--- config.mk ---
export PLATFORM = ihp-sg13g2
export DESIGN_NAME = uart_spi_bridge
export DESIGN_NICKNAME = d
export VERILOG_FILES = /design/src/rtl/uart_spi_bridge.sv
export SDC_FILE = /design/constraint.sdc
export NUM_CORES = 1
export LEC_CHECK = 0
export BUFFER_PORTS_ARGS = -buffer_cell sg13g2_buf_4
export CORE_UTILIZATION = 40
export DETAILED_ROUTE_END_ITERATION = 7
export PLACE_DENSITY_LB_ADDON = 0.15
export SYNTH_ARGS = -nofsm -noshare
export SYNTH_HDL_FRONTEND = slang
export SYNTH_SLANG_ARGS = --single-unit
--- constraint.sdc ---
create_clock -name i_clk -period 4.13 [get_ports i_clk]
set_clock_uncertainty 0.2 [all_clocks]
set_input_delay 0.6195 -clock i_clk [delete_from_list [all_inputs] [get_ports i_clk]]
set_output_delay 0.6195 -clock i_clk [all_outputs]
set_load 0.02 [all_outputs]
--- src/rtl/uart_spi_bridge.sv ---
// uart_spi_bridge
//   Takes one UART byte on i_rx, exchanges it with a single SPI peripheral
//   (mode 0, MSB first), and returns the byte read from i_cipo as a UART
//   frame on o_tx. It handles one byte in and one byte out per transaction.
//   The default frame format is 8N1.
//   Build macro UART_PARITY_EN: both UART directions then carry an even
//   parity bit after bit7 (8E1). An RX parity mismatch is handled like a
//   framing error.
//
//   state | meaning
//   IDLE  | waiting for a falling edge on the synchronised rx line
//   RX    | sampling start, data, [parity], stop bits at mid-bit
//   SPI   | eight SCLK pulses, shifting the RX byte out and the reply in
//   TX    | sending the reply frame, aligned to the free-running baud tick
module uart_spi_bridge #(
  parameter int CLK_HZ   = 100_000_000,
  parameter int BAUD     = 115_200,
  parameter int SCLK_DIV = 8
) (
  input  logic i_clk,
  input  logic i_rst_n,
  input  logic i_rx,
  output logic o_tx,
  input  logic i_cipo,
  output logic o_copi,
  output logic o_sclk,
  output logic o_ready,
  output logic o_error
);

  localparam int BIT_CLKS  = CLK_HZ / BAUD;
  localparam int HALF_CLKS = BIT_CLKS / 2;
  localparam int BW        = $clog2(BIT_CLKS + 1);
  localparam int SW        = $clog2(SCLK_DIV + 1);

  localparam logic [BW-1:0] BIT_RELOAD  = BW'(BIT_CLKS - 1);
  localparam logic [BW-1:0] HALF_RELOAD = BW'(HALF_CLKS - 1);
  localparam logic [BW-1:0] BW_ZERO     = '0;
  localparam logic [SW-1:0] SCLK_RELOAD = SW'(SCLK_DIV - 1);
  localparam logic [SW-1:0] SW_ZERO     = '0;

`ifdef UART_PARITY_EN
  // rx bit index of the stop bit: 0 = start, 1..8 = data, 9 = parity
  localparam logic [3:0] RX_STOP_IDX = 4'd10;
  // bits following the start bit: 8 data + parity + stop
  localparam int         TX_SH_W     = 10;
`else
  // rx bit index of the stop bit: 0 = start, 1..8 = data
  localparam logic [3:0] RX_STOP_IDX = 4'd9;
  // bits following the start bit: 8 data + stop
  localparam int         TX_SH_W     = 9;
`endif
  localparam logic [3:0] TX_LAST = 4'(TX_SH_W);

  localparam logic [1:0] S_IDLE = 2'd0;
  localparam logic [1:0] S_RX   = 2'd1;
  localparam logic [1:0] S_SPI  = 2'd2;
  localparam logic [1:0] S_TX   = 2'd3;

  logic [1:0]         state_q, state_d;
  logic               rx_meta_q, rx_meta_d;
  logic               rx_sync_q, rx_sync_d;
  logic               rx_prev_q, rx_prev_d;
  logic [BW-1:0]      baud_cnt_q, baud_cnt_d;
  logic [BW-1:0]      rx_cnt_q, rx_cnt_d;
  logic [3:0]         rx_idx_q, rx_idx_d;
  logic [7:0]         rx_sh_q, rx_sh_d;
`ifdef UART_PARITY_EN
  logic               rx_par_q, rx_par_d;
`endif
  logic [SW-1:0]      spi_cnt_q, spi_cnt_d;
  logic [3:0]         spi_bits_q, spi_bits_d;
  logic [7:0]         spi_sh_q, spi_sh_d;
  logic               sclk_q, sclk_d;
  logic               copi_q, copi_d;
  logic [TX_SH_W-1:0] tx_sh_q, tx_sh_d;
  logic [3:0]         tx_left_q, tx_left_d;
  logic               tx_busy_q, tx_busy_d;
  logic               tx_q, tx_d;
  logic               error_q, error_d;

  logic               baud_tick;
  logic               rx_fall;
  logic               frame_ok;

  assign baud_tick = (baud_cnt_q == BW_ZERO);
  assign rx_fall   = rx_prev_q & ~rx_sync_q;

`ifdef UART_PARITY_EN
  assign frame_ok = rx_sync_q & ~(^{rx_sh_q, rx_par_q});
`else
  assign frame_ok = rx_sync_q;
`endif

  // Next-state logic: synchroniser, baud generator and the bridge FSM
  always_comb begin
    state_d    = state_q;
    rx_meta_d  = i_rx;
    rx_sync_d  = rx_meta_q;
    rx_prev_d  = rx_sync_q;
    baud_cnt_d = baud_tick ? BIT_RELOAD : baud_cnt_q - BW'(1);
    rx_cnt_d   = rx_cnt_q;
    rx_idx_d   = rx_idx_q;
    rx_sh_d    = rx_sh_q;
`ifdef UART_PARITY_EN
    rx_par_d   = rx_par_q;
`endif
    spi_cnt_d  = spi_cnt_q;
    spi_bits_d = spi_bits_q;
    spi_sh_d   = spi_sh_q;
    sclk_d     = sclk_q;
    copi_d     = copi_q;
    tx_sh_d    = tx_sh_q;
    tx_left_d  = tx_left_q;
    tx_busy_d  = tx_busy_q;
    tx_d       = tx_q;
    error_d    = error_q;

    case (state_q)
      S_IDLE: begin
        if (rx_fall) begin
          state_d  = S_RX;
          rx_cnt_d = HALF_RELOAD;
          rx_idx_d = 4'd0;
        end
      end

      S_RX: begin
        if (rx_cnt_q != BW_ZERO) begin
          rx_cnt_d = rx_cnt_q - BW'(1);
        end else begin
          rx_cnt_d = BIT_RELOAD;
          rx_idx_d = rx_idx_q + 4'd1;
          if (rx_idx_q == 4'd0) begin
            // line back high at mid start bit: treat as a glitch
            if (rx_sync_q) begin
              state_d = S_IDLE;
            end
          end else if (rx_idx_q == RX_STOP_IDX) begin
            if (frame_ok) begin
              state_d    = S_SPI;
              spi_sh_d   = rx_sh_q;
              copi_d     = rx_sh_q[7];
              sclk_d     = 1'b0;
              spi_cnt_d  = SCLK_RELOAD;
              spi_bits_d = 4'd0;
            end else begin
              error_d = 1'b1;
              state_d = S_IDLE;
            end
          end else if (rx_idx_q <= 4'd8) begin
            rx_sh_d = {rx_sync_q, rx_sh_q[7:1]};
          end else begin
`ifdef UART_PARITY_EN
            rx_par_d = rx_sync_q;
`endif
          end
        end
      end

      S_SPI: begin
        if (spi_cnt_q != SW_ZERO) begin
          spi_cnt_d = spi_cnt_q - SW'(1);
        end else begin
          spi_cnt_d = SCLK_RELOAD;
          if (!sclk_q) begin
            // rising edge: capture the peripheral bit on the LSB side
            sclk_d     = 1'b1;
            spi_sh_d   = {spi_sh_q[6:0], i_cipo};
            spi_bits_d = spi_bits_q + 4'd1;
          end else begin
            sclk_d = 1'b0;
            if (spi_bits_q == 4'd8) begin
              copi_d    = 1'b0;
              tx_busy_d = 1'b0;
              state_d   = S_TX;
            end else begin
              copi_d = spi_sh_q[7];
            end
          end
        end
      end

      S_TX: begin
        if (baud_tick) begin
          if (!tx_busy_q) begin
            tx_d      = 1'b0;
`ifdef UART_PARITY_EN
            tx_sh_d   = {1'b1, ^spi_sh_q, spi_sh_q};
`else
            tx_sh_d   = {1'b1, spi_sh_q};
`endif
            tx_left_d = TX_LAST;
            tx_busy_d = 1'b1;
          end else if (tx_left_q == 4'd0) begin
            // stop bit has been held for a full period
            tx_d      = 1'b1;
            tx_busy_d = 1'b0;
            state_d   = S_IDLE;
          end else begin
            tx_d      = tx_sh_q[0];
            tx_sh_d   = {1'b0, tx_sh_q[TX_SH_W-1:1]};
            tx_left_d = tx_left_q - 4'd1;
          end
        end
      end

      default: state_d = S_IDLE;
    endcase
  end

  // State registers; reset aborts any transfer and parks the lines idle
  always_ff @(posedge i_clk or negedge i_rst_n) begin
    if (!i_rst_n) begin
      state_q    <= S_IDLE;
      rx_meta_q  <= 1'b0;
      rx_sync_q  <= 1'b0;
      rx_prev_q  <= 1'b0;
      baud_cnt_q <= '0;
      rx_cnt_q   <= '0;
      rx_idx_q   <= '0;
      rx_sh_q    <= '0;
`ifdef UART_PARITY_EN
      rx_par_q   <= 1'b0;
`endif
      spi_cnt_q  <= '0;
      spi_bits_q <= '0;
      spi_sh_q   <= '0;
      sclk_q     <= 1'b0;
      copi_q     <= 1'b0;
      tx_sh_q    <= '0;
      tx_left_q  <= '0;
      tx_busy_q  <= 1'b0;
      tx_q       <= 1'b1;
      error_q    <= 1'b0;
    end else begin
      state_q    <= state_d;
      rx_meta_q  <= rx_meta_d;
      rx_sync_q  <= rx_sync_d;
      rx_prev_q  <= rx_prev_d;
      baud_cnt_q <= baud_cnt_d;
      rx_cnt_q   <= rx_cnt_d;
      rx_idx_q   <= rx_idx_d;
      rx_sh_q    <= rx_sh_d;
`ifdef UART_PARITY_EN
      rx_par_q   <= rx_par_d;
`endif
      spi_cnt_q  <= spi_cnt_d;
      spi_bits_q <= spi_bits_d;
      spi_sh_q   <= spi_sh_d;
      sclk_q     <= sclk_d;
      copi_q     <= copi_d;
      tx_sh_q    <= tx_sh_d;
      tx_left_q  <= tx_left_d;
      tx_busy_q  <= tx_busy_d;
      tx_q       <= tx_d;
      error_q    <= error_d;
    end
  end

  assign o_tx    = tx_q;
  assign o_copi  = copi_q;
  assign o_sclk  = sclk_q;
  assign o_ready = (state_q == S_IDLE);
  assign o_error = error_q;

endmodule

[Word-level counts from Yosys, hierarchy flattened]
Cells that the tools add are included.
Storage, ports and cells
  bits in registers: 71
  bits in latches: 0
  RAM bits: 0
  memory bits (read-only): 0
  logic and storage cells: 139
  memories kept: 0
Cells by class
  add/sub/neg operators: 6
  $mul: 0
  div/mod/pow operators: 0
  $lt $le $gt $ge: 1
  equality and inequality tests: 20
  shift operators: 0
  muxes and demuxes: 68
  bitwise gates (word level): 5
  reduce and logical (&&, ||, !) cells: 21
Operators with widths (number)
  4-bit two-way mux: 15
  8-bit two-way mux: 6
  10-bit two-way mux: 3
  2-bit two-way mux: 12
  2-bit inequality test, second input constant: 12
  4-bit case mux with 2 select lines: 3
  1-bit two-way mux: 21
  10-bit case mux with 2 select lines: 1
  5-bit AND reduction: 4
  10-bit by 1-bit subtractor with 10-bit output, second input constant: 2
  9-bit two-way mux: 2
  8-bit case mux with 2 select lines: 1
  7-bit AND reduction: 2
  10-bit logical NOT: 1
  10-bit AND reduction: 1
  10-bit nonzero test: 1
  4-bit by 1-bit adder with 4-bit output, second input constant: 2
  4-bit == test, second input constant: 2
  4-bit logical NOT: 2
  2-bit case mux with 4 select lines: 1
  4-bit by 1-bit subtractor with 4-bit output, second input constant: 2
  3-bit inequality test, second input constant: 2
  1-bit case mux with 2 select lines: 3
  3-bit AND reduction: 2
  11 further kinds: 18

[Longest topological paths before layout]
Gate-level depths: netlist of run 1.
  depth after elaboration: 5
  gate-level depth with buffers: 9

[Least setup slack after synthesis of run 1]
Ideal clock, no wire load.
  path kind: register to register
  start: register baud_cnt_q[0]
  end: register tx_sh_q[6]
  setup time: 0.124 ns
  data arrival time: 1.261 ns
  required time: 3.806 ns
  setup slack: 2.545 ns
  stages on the path, launching flop included: 6
  path buffers: 1
  period minus slack after synthesis: 1.585 ns
  path through: dfrbpq_1 > or4_1 > buf_4 > or4_1 > nor4_2 > mux2_2
On the way
  cells in the longest elaborated chain, start to end: 2
Ends and longest elaborated chain
  from (decl): line 64  | logic [BW-1:0] baud_cnt_q, baud_cnt_d;
  from (signal assigned): line 241  | baud_cnt_q <= baud_cnt_d;
  10-bit logical NOT: line 86  | assign baud_tick = (baud_cnt_q == BW_ZERO);
  3-bit AND reduction (no source line)
  to (signal assigned): line 253  | tx_sh_q <= tx_sh_d;
  to (decl): line 76  | logic [TX_SH_W-1:0] tx_sh_q, tx_sh_d;
Every way passes these cells.
A chain may end at the register's enable or synchronous reset.

[Final worst setup path of run 1]
  start: register rx_cnt_q[0]
  end: register spi_sh_q[1]
On the way
  cells in the longest elaborated chain, start to end: 3
Ends and longest elaborated chain
  from (decl): line 65  | logic [BW-1:0] rx_cnt_q, rx_cnt_d;
  from (signal assigned): line 242  | rx_cnt_q <= rx_cnt_d;
  10-bit nonzero test: line 129  | if (rx_cnt_q != BW_ZERO) begin
  2-bit inequality test (no source line)
  7-bit AND reduction (no source line)
  to (signal assigned): line 250  | spi_sh_q <= spi_sh_d;
  to (decl): line 73  | logic [7:0] spi_sh_q, spi_sh_d;
Every way passes these cells.

==> results of run 1 <==
-- through the flow --
stage / setup WS [ns] / instances / utilization
floorplan: 2.55 / 342 / -
global placement: 2.11 / 360 / 0.426
detailed placement: 2.02 / 360 / 0.426
CTS: 2.00 / 387 / 0.456
global route: 1.78 / 387 / 0.456
finish: 2.00 / 387 / 0.456
-- critical path: stages, from the launching register on --
cell and delay [ns]:
dfrbpq_1 0.23, nor4_2 0.29, nand3_1 0.34, a221oi_1 0.48, buf_1 0.27, mux2_1 0.20
-- cell families (layout without fill, tap and decap cells) --
kind of cell	count (synthesis)	count (layout)	synth area share
buffers and inverters	28	73	0.0355
DFF	71	71	0.553
xor gates and xnor gates	6	6	0.0138
muxes	28	28	0.0811
and+or+nand+nor	132	132	0.198
AOI/OAI and AO/OA	77	77	0.119
-- state kept, by name, summed over array words and instances (netlist names), 2 cells and up --
register and count:
rx_cnt_q 10, spi_bits_q 4, baud_cnt_q 10, spi_cnt_q 4, state_q 2, rx_sh_q 8, spi_sh_q 8, tx_sh_q 9
tx_left_q 4, rx_idx_q 4
-- final timing paths --
| path | start | endpoint | slack, ns | depth (start not counted) |
|---|---|---|---|---|
| setup / recovery | rx_cnt_q[0]$_DFFE_PN0P_ | spi_sh_q[1]$_DFFE_PN0P_ | 2.00 | 5 |
| setup reg to reg | rx_cnt_q[0]$_DFFE_PN0P_ | spi_sh_q[1]$_DFFE_PN0P_ | 2.00 | 5 |
| hold / removal | frame_ok$_DFF_PN0_ | rx_prev_q$_DFF_PN0_ | 0.06 | 0 |
| max in group asynchronous | i_rst_n | tx_left_q[3]$_DFFE_PN0P_ | 2.50 | 5 |
| hold reg to reg | frame_ok$_DFF_PN0_ | rx_prev_q$_DFF_PN0_ | 0.06 | 0 |
| min in group asynchronous | i_rst_n | rx_sh_q[2]$_DFFE_PN0P_ | 0.29 | 1 |
-- metal layers --
metal	GRT usage	share of wire	up-vias
Metal1	-	-	1353
Metal5	0	0	-
Metal3	0.0860	0.47	38
Metal4	0	0.024	0
Metal2	0.131	0.51	1112
-- layout make-up --
type / count / area [um2] / share of cell area
Inverter: 14 / 76.2 / 0.0111
Clock inverter: 9 / 49.0 / 0.00711
Multi-Input combinational cell: 243 / 2590 / 0.376
Sequential cell: 71 / 3480 / 0.505
Clock buffer: 17 / 392 / 0.0569
Timing Repair Buffer: 33 / 307 / 0.0445
-- synth_stat cells, drive strengths merged --
| cell | n | area [um2] |
|---|---|---|
| dfrbpq | 71 | 3480 |
| o21ai | 35 | 318 |
| a21oi | 28 | 259 |
| mux2 | 28 | 510 |
| nor2 | 22 | 163 |
| nand2 | 20 | 149 |
| and2 | 15 | 136 |
| buf | 14 | 147 |
| inv | 14 | 76.2 |
| nand3 | 14 | 127 |
| nand2b | 13 | 118 |
| nor3 | 10 | 90.7 |
| nor4 | 10 | 142 |
| a22oi | 7 | 75.9 |
| nor2b | 6 | 54.4 |
| or2 | 5 | 45.4 |
| or3 | 5 | 65.3 |
| or4 | 5 | 72.6 |
| xor2 | 5 | 72.6 |
| a21o | 4 | 50.8 |
| nand4 | 4 | 43.5 |
| a221oi | 3 | 43.5 |
| nand3b | 2 | 25.4 |
| and3 | 1 | 12.7 |
| xnor2 | 1 | 14.5 |
-- what timing repair did --
action	CTS	global route
hold buffers	1	0
setup buffers	0	0
endpoints found under the hold margin	1	0
-- power breakdown --
part           internal, mW  switching (mW)
combinational        0.0517          0.0907
clock                 0.298           0.187
sequential            0.956          0.0201
total                  1.31           0.298
==> summary.md, run 1 <==
| Metric | Value |
|---|---|
| Status | `finished with violations` |
| Failing checks | `fanout limit` |
| Number of CTS-inserted buffers | `17` |
| Max FO, Critical Path | `8` |
| Via density | `6.47` |
| F_max | `0.469 GHz` |
| Well Taps | `0` |
| Post-Synthesis Mean Instance Area | `18.4 um2` |
| Largest net degree at the start of global routing | `17` |
| Mean routed wirelength per cell | `23.7 um` |
| PD cells | `233 nW/um2` |
| Synth Cell Area | `6290 um2` |
| Headroom to the max-slew limit | `0.790` |
| Most common cell after layout, fill and taps aside | `dfrbpq_1` |
| Ant. Diodes | `0` |
| Antenna-violating nets left | `0` |
| GPL Wtd Cong | `0.453` |
| Overall power | `around 1.6 mW` |
| Port bufs | `8` |
| Setup TNS | `0 ns` |
| Vias in the first global route | `approximately 2600` |
| Clock Pin Slew Worst Setup and Hold Paths | `0.03 ns` |
| Crit start category | `flop` |
| Routed Wire Length | `9.16 mm` |
| Critical path class | `flop to flop` |
| RSZ-0062 raised after global routing | `false` |
| Register bit total from synthesis | `71` |
| Die Height | `approximately 160 um` |
| Global route overflow | `0` |
| Final count of pins violating max slew | `0` |
| Fill cell count | `883` |
| Final Cycle Share | `0.516` |
| Dpl cell area | `6430 um2` |
| Nets | `384` |
| Min-Delay Path Class | `flop to flop` |
| Crit end category | `flop` |
| CTS tree | `done` |
| Post-DP HPWL | `around 6.7 mm` |
| Routed vias | `2503` |
| Design Area, Final | `6890 um2` |
| Area Overhead vs Synth | `9.55%` |
| Starting density of the core | `0.417` |
| Synth Net Count | `346` |
| H-tree Lvls | `4` |
| Most frequent cells in the layout | `dfrbpq_1 (71), o21ai_1 (35), mux2_1 (27), a21oi_1 (27), buf_1 (24)` |
| DR pass1 iterations | `4` |
| Crit path DAT | `2.14 ns` |
| Share of layout cells above drive strength 1 | `0.0853` |
| Metal2 wire length | `~4.6 mm` |
| Metal4 routed WL | `220 um` |
| IO Pins | `9` |
| # resized after CTS | `0` |
| CP required | `4.14 ns` |
| Worst-margin pin slew | `about 0.53 ns` |
| DIE WIDTH | `between 150 and 200 um` |
| Detail Route Metal3 WL | `4.31 mm` |
| YS warnings | `1` |
| Core Footprint | `15100 um2` |
| Max-fanout violation count | `1` |
| DRT iter0 DRCs | `190` |
| Root Buffer | `buf_4` |
| Final setup fails | `0` |
| Initial antenna violation count | `0` |
| Synth Instances | `342` |
| Hold WS | `0.0633 ns` |
| Worst VDD drop | `around 0.0021 V` |
| # Max-Cap Violations | `0` |
| CTS Buffer Depth | `2` |
| GRT Util Overall | `0.0529` |
| DRC | `0` |
| Row Count | `32` |
| Leakage Power | `548 nW` |
| Die area | `25700 um2` |
| Sequential area share after synthesis | `0.553` |
| Final hold vios | `0` |
| Period minus WS final | `approximately 2.1 ns` |
| Worst skew pair latency | `0.33 ns` |
| Netlist cell types | `34` |
| CTS Sinks | `71` |
| First-pass GRT wire length | `15.6 mm` |
(Power assumes the default switching activity.)
==> run 2, diff against run 1 <==
--- a/config.mk
+++ b/config.mk
@@ -5,6 +5,7 @@
 export SDC_FILE = /design/constraint.sdc
 export NUM_CORES = 1
 export LEC_CHECK = 0
+export ABC_AREA = 1
 export BUFFER_PORTS_ARGS = -buffer_cell sg13g2_buf_4
 export CORE_UTILIZATION = 40
 export DETAILED_ROUTE_END_ITERATION = 7
==> constraint.sdc (replaced) <==
create_clock -name i_clk -period 1.8 [get_ports i_clk]
set_clock_uncertainty 0.2 [all_clocks]
set_input_delay 0.27 -clock i_clk [delete_from_list [all_inputs] [get_ports i_clk]]
set_output_delay 0.27 -clock i_clk [all_outputs]
set_load 0.02 [all_outputs]
==> summary.md, run 2 <==
| Metric | Value |
|---|---|
| Critical path class | `flop to flop` |
| Nets | `451 (+17%)` |
| Final Cycle Share | `0.904 (+0.387)` |
| Synth Net Count | `390 (+13%)` |
| GPL Wtd Cong | `0.459 (+1.1%)` |
| Final count of pins violating max slew | `0 (unchanged)` |
| Min-Delay Path Class | `flop to flop` |
| Headroom to the max-slew limit | `0.909 (+0.118)` |
| Synth Cell Area | `6150 um2 (-2.2%)` |
| Status | `finished with violations` |
| Cell count along the critical path | `10 (+5)` |
| Post-synth top flop | `dfrbpq_1` |
| Max FO, Critical Path | `8 (unchanged)` |
| Synth Instances | `386 (+13%)` |
| F_max | `0.615 GHz (+31%)` |
| Crit end category | `flop` |
| Mux contribution to synthesized area | `0.0236 (-0.0575)` |
| Crit start category | `flop` |
| Well Taps | `0 (unchanged)` |
| Simple-gate portion of the synthesized area | `0.195 (-0.00259)` |
| Slowest CP cell | `dfrbpq_1` |
| DR pass1 iterations | `4 (unchanged)` |
| Die area | `25300 um2 (-1.7%)` |
| Area of the multi-input gates | `2240 um2 (-13%)` |
| XOR/XNOR Fraction of Synth Area | `0.0165 (+0.00267)` |
| Worst-margin pin slew | `0.229 ns (-0.297 ns)` |
| Period minus WS final | `1.63 ns (-0.505 ns)` |
| Worst Reg-to-Reg Cells | `10 (+5)` |
| Port bufs | `8 (unchanged)` |
| Dominant cells by area after synthesis | `dfrbpq_1 (57%), nand2_1 (8.8%), o21ai_1 (8.7%)` |
| CP max stage delay | `0.18 ns (-0.30 ns)` |
| CTS tree | `done` |
| Hold WS | `0.0134 ns (-0.0499 ns)` |
| Ant. Diodes | `0 (unchanged)` |
| Area Overhead vs Synth | `12.9%` |
| Hold Crit Depth | `0 (unchanged)` |
| Worst skew pair latency | `0.33 ns (about the same)` |
| CTS Sinks | `71 (unchanged)` |
| Crit-path cells | `nor2_1 -> nand3_1 -> nor3_2 -> nand4_1 -> buf_1 -> a21oi_1 -> nand2_2 -> buf_1 -> nor2_1 -> a21oi_1` |
| Via density | `5.70 (-12%)` |
| Netlist cell types | `27 (-21%)` |
| Initial antenna violation count | `0 (unchanged)` |
| Sequential area share after synthesis | `0.565 (+0.0125)` |
| PD cells | `648 nW/um2 (+180%)` |
| IO Pins | `9 (unchanged)` |
| Post-DP HPWL | `6.51 mm (-3.1%)` |
| GRT Util Overall | `0.0512 (-0.00171)` |
| Area fraction of the dominant cell type after synthesis | `0.565 (+0.0125)` |
| Metal2 wire length | `4.39 mm (-5.2%)` |
| Max-fanout violation count | `1 (unchanged)` |
| Failing checks | `fanout limit` |
| Synth cell count leaders | `nand2_1 (75), dfrbpq_1 (71), o21ai_1 (59)` |
| Mean routed wirelength per cell | `19.4 um (-18%)` |
| # Max-Cap Violations | `0 (unchanged)` |
| Reg area | `3480 um2 (unchanged)` |
| Crit. Startpoint | `rx_cnt_q[2]$_DFFE_PN0P_` |
| Crit path buf inv count | `2 (+1)` |
| Antenna-violating nets left | `0 (unchanged)` |
| Starting density of the core | `0.412 (-0.00450)` |
| Metal4 routed WL | `96 um (-56%)` |
| Clock Pin Slew Worst Setup and Hold Paths | `0.03 ns (about the same)` |
| Top Registers | `baud_cnt_q (10), rx_cnt_q (10), tx_sh_q (9)` |
| Detail Route Metal3 WL | `4.31 mm (+0.12%)` |
| Core Footprint | `14900 um2 (-1.2%)` |
| Post-Route Utilization | `0.466 (+0.00910)` |
| Number of CTS-inserted buffers | `17 (unchanged)` |
| Register bit total from synthesis | `71 (unchanged)` |
| CP required | `1.81 ns (-2.33 ns)` |
| Routed Wire Length | `8.80 mm (-3.9%)` |
| Vias in the first global route | `2702 (+3.3%)` |
| First-pass GRT wire length | `15.1 mm (-3.4%)` |
| Final setup fails | `0 (unchanged)` |
| Crit path DAT | `1.63 ns (-0.51 ns)` |
| Min-Delay Startpoint | `frame_ok$_DFF_PN0_` |
| YS warnings | `1 (unchanged)` |
| Global route overflow | `0 (unchanged)` |
| DRT iter0 DRCs | `121 (-36%)` |
| CTS Buffer Depth | `2 (unchanged)` |
| Share of layout cells above drive strength 1 | `0.0815 (-0.00377)` |
| Worst path top cell family by delay | `simple AND/OR/NAND/NOR gates` |
| Largest net degree at the start of global routing | `17 (unchanged)` |
| Most frequent cell after synthesis | `nand2_1` |
| H-tree Lvls | `4 (unchanged)` |
| Leakage Power | `529 nW (-3.5%)` |
| Die Height | `159 um (-0.87%)` |
| Routed vias | `2587 (+3.4%)` |
| Row Count | `32 (unchanged)` |
| Worst r2r src | `rx_cnt_q[2]$_DFFE_PN0P_` |
| Most common cell after layout, fill and taps aside | `nand2_1` |
| Most frequent cells in the layout | `nand2_1 (75), dfrbpq_1 (71), inv_1 (63), o21ai_1 (59), buf_1 (34)` |
| Setup TNS | `0 ns (unchanged)` |
| Complex-gate fraction of the synthesized area | `0.129 (+0.0101)` |
| Post-Synthesis Mean Instance Area | `15.9 um2 (-13%)` |
| Largest family of logic cells by synthesized area | `simple AND/OR/NAND/NOR gates` |
| Synth area leader | `dfrbpq_1` |
| Worst VDD drop | `0.00551 V (+160%)` |
| DIE WIDTH | `159 um (-0.87%)` |
| DRC | `0 (unchanged)` |
| Root Buffer | `buf_4` |
| Final hold vios | `0 (unchanged)` |
| Overall power | `4.50 mW (+180%)` |
| Fill cell count | `894 (+1.2%)` |
| RSZ-0062 raised after global routing | `false` |
## run 2: cell count changes after synthesis, sizes merged, moves of 5 or more
cell / change
nand2b: -7
mux2: -20
or4: -5
nor2: +13
nor4: -10
or3: -5
inv: +40
o21ai: +24
nand2: +56
a22oi: -5
and2: -13
## run 2: worst paths after layout
path	to	slack, ns
setup / recovery	rx_sh_q[2]$_DFFE_PN0P_	0.17
hold / removal	rx_prev_q$_DFF_PN0_	0.01
setup reg to reg	rx_sh_q[2]$_DFFE_PN0P_	0.17
hold reg to reg	rx_prev_q$_DFF_PN0_	0.01
max in group asynchronous	tx_sh_q[0]$_DFFE_PN0P_	0.63
min in group asynchronous	rx_idx_q[1]$_DFFE_PN0P_	0.30
## run 2: logic make-up (layout without fill, tap and decap cells)
| group | Yosys count | after routing |
|---|---|---|
| AND/OR/NAND/NOR | 150 | 150 |
| multiplexers | 8 | 8 |
| XOR/XNOR | 7 | 7 |
| AO/OA/AOI/OAI | 86 | 86 |
| flip-flops | 71 | 71 |
| buffers and inverters | 64 | 132 |
## run 2: routing by layer
| layer | up-vias | GRT usage | part of all wire |
|---|---|---|---|
| Metal1 | 1426 | - | - |
| Metal3 | 25 | 0.0885 | 0.49 |
| Metal5 | - | 0 | 0 |
| Metal4 | 0 | 0 | 0.011 |
| Metal2 | 1136 | 0.120 | 0.50 |
## run 2: final cells by class
type,count,share of cell area
inverter,54,0.0423
clock inverter,9,0.00705
clock buffer,17,0.0564
timing repair buffer,52,0.0710
multi-input combinational,251,0.323
sequential,71,0.501
## run 2: metrics by stage
stage | instances | instance area (um2) | setup slack, ns
global route | 454 | 6950 | 0.00306
global placement | 420 | 6400 | 0.183
detailed placement | 420 | 6400 | 0.147
CTS | 450 | 6900 | 0.125
floorplan | 386 | 6150 | 0.273
finish | 454 | 6950 | 0.174
## run 2: repair_timing
action | 4_1_cts | 5_1_grt
endpoints found under the hold margin | 5 | 0
hold buffers | 4 | 0
endpoints found under the setup margin | 0 | 8
gates resized for setup | 0 | 0
setup buffers | 0 | 4
## run 2: where the power goes
| group | internal, mW | switching, mW |
|---|---|---|
| logic | 0.316 | 0.575 |
| clock network | 0.684 | 0.429 |
| registers | 2.40 | 0.0970 |
| total | 3.40 | 1.10 |
==> run 3, diff against run 2 <==
==> constraint.sdc (replaced) <==
create_clock -name i_clk -period 1.9 [get_ports i_clk]
set_clock_uncertainty 0.2 [all_clocks]
set_input_delay 0.285 -clock i_clk [delete_from_list [all_inputs] [get_ports i_clk]]
set_output_delay 0.285 -clock i_clk [all_outputs]
set_load 0.02 [all_outputs]
==> summary.md, run 3 (synthesized netlist as in run 2, its figures left out) <==
| Metric | Value |
|---|---|
| DIE WIDTH | `159 um (unchanged)` |
| Initial antenna violation count | `0 (unchanged)` |
| Crit. Startpoint | `rx_cnt_q[2]$_DFFE_PN0P_` |
| Core Footprint | `14900 um2 (unchanged)` |
| Hold Crit Depth | `4 (+4)` |
| Share of layout cells above drive strength 1 | `0.0778 (-0.00372)` |
| # Max-Cap Violations | `0 (unchanged)` |
| IO Pins | `9 (unchanged)` |
| Worst path top cell family by delay | `simple AND/OR/NAND/NOR gates` |
| Ant. Diodes | `0 (unchanged)` |
| Die area | `25300 um2 (unchanged)` |
| P_int | `3.21 mW (-5.6%)` |
| Worst Reg-to-Reg Cells | `8 (-2)` |
| Setup TNS | `0 ns (unchanged)` |
| Root Buffer | `buf_4` |
| Final count of pins violating max slew | `0 (unchanged)` |
| Most common cell after layout, fill and taps aside | `nand2_1` |
| Largest net degree at the start of global routing | `17 (unchanged)` |
| Sw frac | `0.245 (+0.000569)` |
| Dpl cell area | `6410 um2 (+0.23%)` |
| First-pass GRT wire length | `15.1 mm (+0.38%)` |
| Overall power | `4.25 mW (-5.5%)` |
| Crit path buf inv count | `1 (-1)` |
| Worst r2r src | `rx_cnt_q[2]$_DFFE_PN0P_` |
| CP required | `1.90 ns (+0.09 ns)` |
| Final Cycle Share | `0.864 (-0.0394)` |
| Sequential share of power | `0.557 (+0.002)` |
| Slack of the critical path | `0.258 ns (+0.0846 ns)` |
| Cell count along the critical path | `8 (-2)` |
| Antenna-violating nets left | `0 (unchanged)` |
| Die Height | `159 um (unchanged)` |
| Clock share of power | `0.248 (about the same)` |
| Via density | `5.60 (-1.6%)` |
| Area Overhead vs Synth | `11.9%` |
| Worst-margin pin slew | `0.302 ns (+0.0732 ns)` |
| Metal4 routed WL | `16 um (-83%)` |
| CP max stage delay | `0.22 ns (+0.04 ns)` |
| Post-Route Utilization | `0.461 (-0.00414)` |
| # Post-CTS Setup Buffers | `0 (unchanged)` |
| Number of CTS-inserted buffers | `17 (unchanged)` |
| Combinational power share | `0.195 (-0.003)` |
| Crit end category | `flop` |
| Leakage Power | `533 nW (+0.71%)` |
| Top Registers | `baud_cnt_q (10), rx_cnt_q (10), tx_sh_q (9)` |
| DR pass1 iterations | `4 (unchanged)` |
| Pre-CTS setup slack | `0.234 ns (+0.0876 ns)` |
| Min-Delay Path Class | `primary input to flop` |
| Routed Wire Length | `8.78 mm (-0.32%)` |
| Slowest CP cell | `nand3_1` |
| Port bufs | `8 (unchanged)` |
| Final hold vios | `0 (unchanged)` |
| F_max | `0.609 GHz (-0.94%)` |
| CP most frequent cell | `nand3_1` |
| Nets | `447 (-0.89%)` |
| Crit path DAT | `1.64 ns (about the same)` |
| Vias in the first global route | `2765 (+2.3%)` |
| Routed vias | `2522 (-2.5%)` |
| Fill cell count | `905 (+1.2%)` |
| Design Area, Final | `6890 um2 (-0.89%)` |
| Crit start category | `flop` |
| R2R Setup Slk | `0.26 ns (+0.08 ns)` |
| DRC | `0 (unchanged)` |
| Row Count | `32 (unchanged)` |
| PD cells | `618 nW/um2 (-4.7%)` |
| Global route overflow | `0 (unchanged)` |
| Crit-path cells | `nor2_1 -> nand3_1 -> nor3_2 -> nand4_1 -> nand2_1 -> nand3_1 -> buf_1 -> o21ai_1` |
| GRT Util Overall | `0.0513 (+0.000154)` |
| DRT iter0 DRCs | `80 (-34%)` |
| Crit path to | `spi_sh_q[0]$_DFFE_PN0P_` |
| Clock Pin Slew Worst Setup and Hold Paths | `0.03 ns (about the same)` |
| Starting density of the core | `0.412 (unchanged)` |
| RSZ-0062 raised after global routing | `false` |
| P_sw | `1.04 mW (-5.3%)` |
| Worst VDD drop | `0.00609 V (+11%)` |
| Failing checks | `fanout limit` |
| Worst skew pair latency | `0.33 ns (about the same)` |
| Metal2 wire length | `4.55 mm (+3.6%)` |
| Max-fanout violation count | `1 (unchanged)` |
| Final setup fails | `0 (unchanged)` |
| Headroom to the max-slew limit | `0.880 (-0.0292)` |
| Post-DP HPWL | `6.48 mm (-0.45%)` |
| Period minus WS final | `1.64 ns (+0.0154 ns)` |
| GPL Wtd Cong | `0.461 (+0.50%)` |
| CTS Buffer Depth | `2 (unchanged)` |
| Most frequent cells in the layout | `nand2_1 (75), dfrbpq_1 (71), inv_1 (63), o21ai_1 (59), buf_1 (34)` |
| Detail Route Metal3 WL | `4.19 mm (-2.9%)` |
| CTS tree | `done` |
| Status | `finished with violations` |
| H-tree Lvls | `4 (unchanged)` |
| Max FO, Critical Path | `7 (-1)` |
| CTS Sinks | `71 (unchanged)` |
| RR Endpoint | `spi_sh_q[0]$_DFFE_PN0P_` |
| Critical path class | `flop to flop` |
| Well Taps | `0 (unchanged)` |
| Mean routed wirelength per cell | `19.5 um (+0.57%)` |
[run 3: worst reg2reg max path, stage by stage (launching register included)]
cell and delay, ns:
dfrbpq_1 0.18, nor2_1 0.09, nand3_1 0.18, nor3_2 0.12
nand4_1 0.13, nand2_1 0.09, nand3_1 0.23, buf_1 0.19
o21ai_1 0.11
[run 3: area by class of cell]
type,count,area (um2),area share
flip-flops and latches,71,3480,0.505
clock buffers,17,392,0.0569
multi-input cells,251,2240,0.325
repair buffers,48,432,0.0627
clock inverters,9,49.0,0.00711
inverters,54,294,0.0427
[run 3: worst min path at each step]
stage                   startpoint                       to  slack (ns)
6_report                    i_cipo  spi_sh_q[0]$_DFFE_PN0P_        0.01
4_1_cts                     i_cipo  spi_sh_q[0]$_DFFE_PN0P_       0.002
5_1_grt                     i_cipo  spi_sh_q[0]$_DFFE_PN0P_       0.009
3_5_place_dp   rx_meta_q$_DFF_PN0_       frame_ok$_DFF_PN0_       -0.02
3_3_place_gp   rx_meta_q$_DFF_PN0_       frame_ok$_DFF_PN0_       -0.02
2_1_floorplan  rx_meta_q$_DFF_PN0_       frame_ok$_DFF_PN0_       -0.02
[run 3: what timing repair did]
action,4_1_cts,5_1_grt
setup endpoints to repair,0,0
hold buffers,2,0
endpoints found under the hold margin,2,0
resized for setup,0,0
[run 3: layer usage]
layer,global-route usage,vias up,share of wire
Metal5,0,-,0.0019
Metal4,0,3,0.0018
Metal3,0.0916,10,0.48
Metal2,0.116,1082,0.52
Metal1,-,1427,-
[run 3: per-stage QoR]
step	instances	hold WS, ns
after floorplan	386	-0.0164
after global placement	422	-0.0156
after detailed placement	422	-0.0158
after CTS	450	0.00173
after global routing	450	0.00887
final	450	0.0150
[run 3: power groups by stage]
stage / sequential [mW] / combinational [mW] / clock, mW
3_5_place_dp: 2.39 / 0.831 / 0
6_report: 2.37 / 0.830 / 1.06
4_1_cts: 2.37 / 0.839 / 1.08
2_1_floorplan: 2.37 / 0.586 / 0
5_1_grt: 2.39 / 0.958 / 1.15
3_3_place_gp: 2.39 / 0.826 / 0
